### src/rtl/action_command_generator.sv
// Two-player action command generator: collects one valid code from each player per round,
// defaults a straggler after a timeout, then strobes both codes to the game core.
module action_command_generator #(
    parameter int          ENABLE_HIGH_CYCLES = 1,
    parameter int          TIMEOUT_CYCLES     = 1000,
    parameter logic [2:0]  DEFAULT_ACTION     = 3'b000
) (
    input  logic       clk,
    input  logic       resetGame,
    input  logic [2:0] sel1,
    input  logic       commit1,
    input  logic [2:0] sel2,
    input  logic       commit2,
    input  logic       firstWin,
    input  logic       secondWin,
    output logic [2:0] action1,
    output logic [2:0] action2,
    output logic       actionEnable,
    output logic       waiting1,
    output logic       waiting2,
    output logic [7:0] roundCount,
    output logic       halted
);

    typedef enum logic [1:0] {COLLECT, ISSUE, GAP, HALT} state_t;

    state_t      state;
    logic [2:0]  lat1;
    logic [2:0]  lat2;
    logic [15:0] tcnt;
    logic [3:0]  ecnt;

    logic       take1;
    logic       take2;
    logic       got1;
    logic       got2;
    logic       timeoutHit;
    logic       roundDone;
    logic [2:0] fin1;
    logic [2:0] fin2;

    // waiting flags double as the "not yet committed" record while collecting
    always_comb begin
        take1      = commit1 && (sel1 != 3'b111) && waiting1;
        take2      = commit2 && (sel2 != 3'b111) && waiting2;
        got1       = !waiting1 || take1;
        got2       = !waiting2 || take2;
        timeoutHit = (waiting1 ^ waiting2) && (tcnt == 16'(TIMEOUT_CYCLES - 2));
        roundDone  = (got1 && got2) || timeoutHit;
        fin1       = take1 ? sel1 : (got1 ? lat1 : DEFAULT_ACTION);
        fin2       = take2 ? sel2 : (got2 ? lat2 : DEFAULT_ACTION);
    end

    always_ff @(posedge clk) begin
        if (resetGame) begin
            state        <= COLLECT;
            action1      <= 3'b000;
            action2      <= 3'b000;
            actionEnable <= 1'b0;
            waiting1     <= 1'b1;
            waiting2     <= 1'b1;
            roundCount   <= 8'd0;
            halted       <= 1'b0;
            lat1         <= 3'b000;
            lat2         <= 3'b000;
            tcnt         <= 16'd0;
            ecnt         <= 4'd0;
        end else if (firstWin || secondWin) begin
            // game over wins even against a round completing on this edge
            state        <= HALT;
            actionEnable <= 1'b0;
            waiting1     <= 1'b0;
            waiting2     <= 1'b0;
            halted       <= 1'b1;
        end else begin
            case (state)
                COLLECT: begin
                    if (roundDone) begin
                        state        <= ISSUE;
                        action1      <= fin1;
                        action2      <= fin2;
                        actionEnable <= 1'b1;
                        waiting1     <= 1'b0;
                        waiting2     <= 1'b0;
                        tcnt         <= 16'd0;
                        ecnt         <= 4'd0;
                        if (roundCount != 8'hFF)
                            roundCount <= roundCount + 8'd1;
                    end else begin
                        if (take1) begin
                            lat1     <= sel1;
                            waiting1 <= 1'b0;
                        end
                        if (take2) begin
                            lat2     <= sel2;
                            waiting2 <= 1'b0;
                        end
                        if (waiting1 && waiting2)
                            tcnt <= 16'd0;
                        else
                            tcnt <= tcnt + 16'd1;
                    end
                end
                ISSUE: begin
                    if (ecnt == 4'(ENABLE_HIGH_CYCLES - 1)) begin
                        state        <= GAP;
                        actionEnable <= 1'b0;
                    end else begin
                        ecnt <= ecnt + 4'd1;
                    end
                end
                GAP: begin
                    state    <= COLLECT;
                    waiting1 <= 1'b1;
                    waiting2 <= 1'b1;
                    lat1     <= 3'b000;
                    lat2     <= 3'b000;
                    tcnt     <= 16'd0;
                end
                default: begin
                    actionEnable <= 1'b0;
                end
            endcase
        end
    end

endmodule

### config.mk
export PLATFORM = asap7
export DESIGN_NAME = action_command_generator
export DESIGN_NICKNAME = d
export VERILOG_FILES = /design/src/rtl/action_command_generator.sv
export SDC_FILE = /design/constraint.sdc
export NUM_CORES = 1
export LEC_CHECK = 0
export ABC_CLOCK_PERIOD_IN_PS = 290
export BUFFER_PORTS_ARGS = -buffer_cell BUFx2_ASAP7_75t_R
export CORE_MARGIN = 1
export CORE_UTILIZATION = 59
export CORNER = BC
export DETAILED_ROUTE_END_ITERATION = 10
export PLACE_DENSITY = 0.82
export SLEW_MARGIN = 30
export SYNTH_ARGS = -nofsm -noshare
export SYNTH_HDL_FRONTEND = slang
export SYNTH_SLANG_ARGS = --single-unit
### constraint.sdc
# times in ps, capacitances in fF
create_clock -name clk -period 290 [get_ports clk]
set_input_delay 29 -clock clk [delete_from_list [all_inputs] [get_ports clk]]
set_output_delay 29 -clock clk [all_outputs]
set_load 10 [all_outputs]
==> run summary, run 1 <==
The flow ran to the end, and the final reports show no timing, DRC or antenna violations. The worst-margin pin slew came out at 85.3 ps. The global-route wire length before repair is 1010 um. The count of clock tree sinks came out at 46. The master of the slowest instance on the critical path is DFFHQNx1. The routed length per placed instance came out at 1.68 um. The final worst hold slack came out at 6.19 ps. The iteration count of the initial detailed-routing pass is 3.

The number of global-route vias before repair is 2,352. The starting density of the core is 0.610. The cell repeated most along the worst path is OR5x1. Across every metal layer, demand over resource in global routing totals 0.0783. The number of nets in the synthesized netlist is 286. On the critical path the largest part of the delay comes from simple AND/OR/NAND/NOR gates. Of the total power, the clock network draws 0.260.

The detailed placer's ending HPWL is 441 um. Setup repair after global routing left no endpoint under its margin. Clock-pin slew was measured on the worst setup and hold paths at 30 ps. The boundary pin count is 30. The internal power is 0.299 mW. Clock tree synthesis inserted a total of 5 buffers. The sum of M3 wire segment lengths after detailed routing came out at 289 um. The worst max-slew margin expressed relative to the limit is 0.733.

After synthesis the netlist holds a flip-flop and latch count of 46. In this run the worst hold path is classified as in -> reg. The topmost layer with routed signal wires is M5.

Dividing the final minimum period by the clock period gives 0.844. The number of antenna diodes in the final layout is 0. The worst setup path is of the reg -> reg kind. Setup violations remaining at the end of the flow were counted as 0. The achievable clock frequency came out at 4080 MHz. The number of max-slew violations in the final report came out at 0.

The post-CTS setup repair buffer count is 0. The routed design uses 55 um of M4 wire. The via count of the routed design came out at 2,574. The clock latency of the later-clocked register in the worst-skew pair is 41 ps. In this run, distinct cell masters in the synthesized netlist total 36.

In this run the power spent charging and discharging nets is 0.125 mW. The compound-gate portion of the synthesized area is 0.222. Along the worst path, the maximum fanout reaches 14. The register area share after synthesis came out at 0.377. Of the total synthesized cell area, the portion taken by AND, OR, NAND and NOR gates is 0.306.

The standby leakage power is 23.2 nW. The clock tree from TritonCTS is built. The maximum clock skew at final layout is 4.17 ps. For this run, the slowest stage of the critical path takes 51 ps. The maximum clock path buffer count is 2. Traced cell by cell, the critical path runs through OR5x1, OR5x1, OAI22x1, NAND2x1, OA211x2. The total overflow reported by the global router came out at 0. Port buffering added 29 buffers. The global placer's final weighted congestion is 0.528. The required arrival time at the worst endpoint came out at 330 ps. In the routed design, unresolved DRC markers number 0.

In the final routing, the length of wire on M2 measures 233 um. The post-synthesis share of cell area spent on full adders, half adders and majority gates came out at 0. In this run the core area contains 28 standard-cell rows. The number of instances in the synthesized netlist came out at 274. The level count of the clock H-tree is 2.

The cell area after technology mapping is 35.6 um^2. The share of cells above drive strength 1 came out at 0.319. The endpoint arrival time on the critical path is 285 ps.

The number of buffers added to fix hold violations after cts came out at 0. The warning count from the yosys run is 1. The setup TNS came out at 0 ps. The root buffer selected by CTS is BUFx2. The overall die height came out at 9.77 um. After the first detailed-routing iteration, the DRC count stood at 28. The layout overhead on the synthesized area is 9.86%. The switching part of the total power came out at 0.295. The die area came out at 95.4 um^2. The clock period minus worst slack came out at 245 ps. Of the total synthesized cell area, the portion taken by XOR and XNOR cells is 0.0270. Across the run, the number of max-cap violations was 0. The buffering stage count on the worst path with inverters included came out at 0. The share of total power dissipated in sequential elements is 0.584. The power density over the cells came out at 10,800 nW/um^2. The post-detailed-routing wire length came out at 598 um. The largest voltage drop on the vdd net came out at 2.73 mV. The setup slack on the worst flop-to-flop path came out at 45 ps. A synthesized cell averages 0.130 um^2.

Entering global routing, the biggest net connects 23 pins. The detail route stage leaves a number of antenna-violating nets equal to 0. After the last flow step, the layout net total stands at 313.

The post-CTS resize count came out at 0. The share of total power dissipated in combinational logic is 0.156. The core region is 58.4 um^2.

The per-cell via count in the routed design came out at 7.21. After synthesis, the largest family of logic cells by area is simple AND/OR/NAND/NOR gates. The number of endpoints with negative hold slack in the final report is 0. The critical path capture point type is a flip-flop. The category of the worst setup path launch point is a flip-flop. The width of the die came out at 9.77 um.
## power by group through the flow
stage / Combinational, mW / Clock [mW] / Sequential, mW
after global placement: 0.0656 / 0 / 0.257
after detailed placement: 0.0658 / 0 / 0.257
after global routing: 0.0687 / 0.117 / 0.248
after floorplan: 0.0569 / 0 / 0.256
after CTS: 0.0660 / 0.111 / 0.247
final: 0.0660 / 0.110 / 0.247
## worst reg2reg max path, stage delays in order (launching register included)
cell and delay [ps]:
DFFHQNx1 51, OR5x1 44, OR5x1 41, OAI22x1 45, NAND2x1 34, OA211x2 30
## cell usage in the layout (no fill, tap or decap), types with 3 or more instances in the layout
cell	instances
DFFHQNx1	46
INVx1	34
BUFx2	34
NAND2x1	20
OR3x1	17
AO21x1	15
OA211x2	12
AND4x1	11
NOR2x1	10
AND3x1	9
AOI21x1	8
OR2x2	8
OA21x2	7
OR4x1	6
OR5x1	6
AND3x2	6
AO22x1	6
AND2x2	5
OAI21x1	5
XOR2x2	5
AND4x2	4
NOR3x1	3
OR4x2	3
AND5x1	3
## state kept, by name, summed over array words and instances, names as in the netlist
| signal | cells |
|---|---|
| halted | 1 |
| action2 | 3 |
| tcnt | 16 |
| actionEnable | 1 |
| state | 2 |
| action1 | 3 |
| lat2 | 3 |
| waiting2 | 1 |
| roundCount | 8 |
| lat1 | 3 |
| waiting1 | 1 |
| ecnt | 4 |
## cells by family (layout without fill, tap and decap cells)
logic type	count (synthesis)	in the layout
xor gates and xnor gates	6	6
DFF	46	46
AOI/OAI and AO/OA	65	65
buffers and inverters	45	72
and+or+nand+nor	112	112
## per-stage QoR
stage	worst slack, ps	cells	total power [mW]	util	area (um^2)
floorplan	62.1	274	0.313	-	35.6
global placement	47.9	350	0.323	0.661	38.6
detailed placement	44.1	350	0.323	0.661	38.6
CTS	46.7	357	0.424	0.670	39.1
global route	37.9	357	0.433	0.670	39.1
finish	45.1	357	0.424	0.670	39.1
## area by class of cell
class / instances / area, um^2
multi-input cells: 183 / 19.8
fillers: 315 / 19.2
flip-flops and latches: 46 / 13.4
repair buffers: 31 / 2.29
well taps: 56 / 1.63
inverters: 34 / 1.49
clock buffers: 6 / 0.481
clock inverters: 1 / 0.0729
## final timing paths
kind / endpoint / startpoint / cells after the start
worst max-delay path: roundCount[1] / tcnt[6] / 5
worst min-delay path: roundCount[7] / resetGame / 2
worst max register to register: roundCount[1] / tcnt[6] / 5
worst min register to register: roundCount[7] / roundCount[7] / 1
## synth_stat cells (all sizes together)
master  count  area, um^2
DFFHQN     46        13.4
OA211      12        1.40
OA22        1       0.146
OR4         9       0.962
AO31        2       0.467
AND5        3       0.350
AND2        5       0.437
INV        34        1.49
OR2         8       0.700
AOI21       8       0.933
NOR2       10       0.875
XNOR2       1       0.160
OA31        2       0.437
OAI21       5       0.583
AND4       15        1.59
OA221       1       0.233
BUF        11       0.962
NOR3        3       0.481
AO21       16        1.41
AO22        6       0.787
XOR2        5       0.802
OA21        7       0.714
OR5         6       0.700
AND3       15        1.40
AO221       2       0.292
NAND2      20        1.75
NAND3       1       0.160
OAI22       1       0.146
AOI211      2       0.350
OR3        17        1.49
## per-layer routing
metal | track usage | up-vias
M1 | - | 1037
M2 | 0.180 | 1382
M3 | 0.156 | 133
M4 | 0.0209 | 22
M5 | 0.0245 | 0
M6 | 0 | 0
M7 | 0 | -
Power figures use the tool's default switching activity.
==> run 2, diff against run 1 <==
ABC_CLOCK_PERIOD_IN_PS = 220   (was 290)
CORE_UTILIZATION = 53   (was 59)
PLACE_DENSITY = 0.78   (was 0.82)
clock period = 220 ps   (was 290 ps; I/O delays follow)
==> run 2 against run 1 <==
Worst setup slack worse by 33 ps. Global-route usage decreased by 0.42 points. Critical path depth is the same. Cell count is 6.7% higher. Count of clock-buffer cells in the layout rose by 2. Sequential share of layout area shrank 2.0 points. Sequential power grew 31%. Sequential cell count did not move. Core utilization shrank 4.1 points. Wire length is 1.8% higher. Clock power up 120%. Largest power group unchanged.
==> run summary, run 2 (synthesis results as in run 1) <==
The run finished with clean final reports. The worst setup path is launched from a flip-flop. The most critical setup path has its startpoint at tcnt[2]. The routed length per placed instance came out at 1.60 um (-4.6%).

The post-CTS setup repair buffer count is 0 (unchanged). The maximum number of pins on one net before global-route repair came out at 25 (+8.7%). The count of unresolved DRC violations after routing is 0 (unchanged). The boundary pin count came to 30 (unchanged).

The total placed cells including tap cells was 372 (+6.3%). The most critical setup path has its endpoint at tcnt[9]. The count of port buffers added during placement is 29 (unchanged).

The standby leakage power is 26.1 nW (+13%). The largest registers in the layout are tcnt x16, roundCount x8, ecnt x4. The count of placed standard cells in the final layout, fillers left out is 381 (+6.7%). The worst setup path is captured at a flip-flop. The area growth from synthesis to layout is 16.7%. The share of cells above drive strength 1 came out at 0.364 (+0.0455). The number of fill cells is 355 (+13%). The signal on the critical path passes through OR3x1, OR5x1, OR4x2, XOR2x2, AND3x2. The level count of the clock H-tree is 2 (unchanged).

The global placer's final weighted congestion came out at 0.541 (+2.5%). The count of max-cap constraint violations came out at 0 (unchanged). The first-iteration detailed-routing DRC count came to 50 (+79%). The tree is rooted in a BUFx2. For this design, the slowest cell found on the critical path is DFFHQNx1. The net count of the finished layout is 332 (+6.1%). The number of cell rows came out at 30 (+7.1%). The setup slack on the worst flop-to-flop path is 12 ps (-33 ps). The via count of the routed design is 2,582 (+0.31%). The type of the worst setup path is reg -> reg. The maximum clock skew at final layout was 5.52 ps (+1.35 ps). The detailed placer's ending HPWL came to 467 um (+5.7%). The starting density of the core came out at 0.539 (-0.0708). The post-detailed-routing wire length was 609 um (+1.8%). TritonCTS built the clock tree. The number of inserted diodes came out at 0 (unchanged). Counting flops per register, the top entry is tcnt. The overall power consumption came out at 0.661 mW (+56%).

Setup repair after global routing left no endpoint under its margin. The die area came out at 104 um^2 (+9.0%). The achievable clock frequency is 4800 MHz (+18%). Leaving out fill and tap cells, the most frequent cell in the layout is DFFHQNx1.

The clock-pin slew on the worst setup and hold paths came out at 34 ps (+3 ps). The core utilization of the finished layout is 0.629 (-0.0410). The endpoint arrival time on the critical path came out at 241 ps (-44 ps).

The number of global-route vias before repair came out at 2,416 (+2.7%). The post-route fraction of the period consumed by the critical path is 0.947 (+0.103). The total setup violations reported at the end of the flow came to 0 (unchanged). The worst max-slew margin expressed relative to the limit came out at 0.823 (+0.0900). The number of endpoints with negative hold slack in the final report came out at 0 (unchanged). In the layout the commonest cells are DFFHQNx1 (46), BUFx2 (35), INVx1 (33). The total CTS buffers is 5 (unchanged). The core footprint is 66.0 um^2 (+13%). The highest fanout seen on the critical path came out at 5 (-9). The post-CTS resize count is 0 (unchanged).

The worst-margin pin slew was 56.5 ps (-28.8 ps). The width of the die came to 10.2 um (+4.4%). The maximum clock path buffer count came to 2 (unchanged). In this run the most critical hold path is launched from sel1[1]. The number of max-slew violations in the final report came to 0 (unchanged). The number of nets with antenna violations after detailed routing came to 0 (unchanged). The required arrival time at the worst endpoint came out at 253 ps (-77 ps). The number of flip-flops in the largest register came out at 16 (unchanged). The global-route wire length before repair came to 1010 um (-0.20%). The reg-to-reg critical path endpoint is tcnt[9].

The delay of the slowest critical-path stage is 47 ps (-4 ps). The largest voltage drop on the vdd net came to 5.19 mV (+90%). The cell depth of the worst flop-to-flop path came to 5 (unchanged). The startpoint identified for the worst register-to-register timing path is tcnt[2]. The iteration count of the initial detailed-routing pass came to 4 (+1). The per-cell via count in the routed design is 6.78 (-6.0%). The clock period minus worst slack was 208 ps (-36.5 ps). The power density over the cells is 15,900 nW/um^2 (+47%). The overall die height was 10.2 um (+4.4%).

The total overflow reported by the global router is 0 (unchanged). The clock latency of the later-clocked register in the worst-skew pair is 42 ps (about the same). The global-route usage over all layers came out at 0.0741 (-0.00419).

The count of clock tree sinks is 46 (unchanged). The path category of the worst min-delay check is in -> reg.
-- run 2: cell types whose count changed in the layout (fill, tap and decap cells not counted) --
cell    previous run  this run
BUFx6f             0         1
BUFx3              2        19
BUFx24             0         1
INVx3              1         0
INVx1             34        33
INVx2              0         1
BUFx2             34        35
BUFx12             0         1
-- run 2: layout make-up --
cell class	instances	area [um^2]	area share
clock buffer	8	1.15	0.0277
timing repair buffer	50	3.99	0.0961
tap	60	1.75	0.0421
inverter	34	1.50	0.0361
sequential	46	13.4	0.323
multi-input combinational	183	19.8	0.475
-- run 2: worst min path at each step --
| stage | end | slack [ps] | depth (start not counted) |
|---|---|---|---|
| final | lat1[1] | 4 | 3 |
| after global routing | lat1[2] | 3 | 3 |
| after CTS | lat1[1] | 4 | 3 |
| after detailed placement | roundCount[7] | 39 | 1 |
| after global placement | roundCount[7] | 39 | 1 |
| after floorplan | lat2[2] | 36 | 2 |
-- run 2: what timing repair did --
item | in CTS | in global routing
setup endpoints to repair | 0 | 0
hold buffers | 1 | 0
endpoints found under the hold margin | 4 | 0
-- run 2: per-stage QoR --
step / hold WS (ps) / TNS, ps / cell area, um^2 / setup WS [ps]
finish: 3.90 / 0 / 41.6 / 11.6
global route: 3.15 / 0 / 41.6 / 5.67
CTS: 3.64 / 0 / 41.6 / 10.7
detailed placement: 39.4 / 0 / 40.3 / 9.05
global placement: 39.2 / 0 / 40.3 / 11.9
floorplan: 36.2 / -0.704 / 35.6 / -0.704
-- run 2: metal layers --
| metal | track usage | up-vias | wire (um) |
|---|---|---|---|
| M7 | 0 | - | 0 |
| M6 | 0 | 0 | 0 |
| M5 | 0.0181 | 0 | 18 |
| M4 | 0.0238 | 20 | 49 |
| M3 | 0.154 | 120 | 302 |
| M2 | 0.164 | 1366 | 238 |
| M1 | - | 1076 | - |
-- run 2: critical path: cells and delay by family (launching register included) --
family           cells  cell delay (ps)
XOR/XNOR             1               25
flip-flops           1               47
AND/OR/NAND/NOR      4              128
-- run 2: power by group --
| part | internal, mW | switching, mW |
|---|---|---|
| clock | 0.133 | 0.106 |
| sequential | 0.321 | 0.00370 |
| combinational | 0.0354 | 0.0622 |
| total | 0.489 | 0.172 |
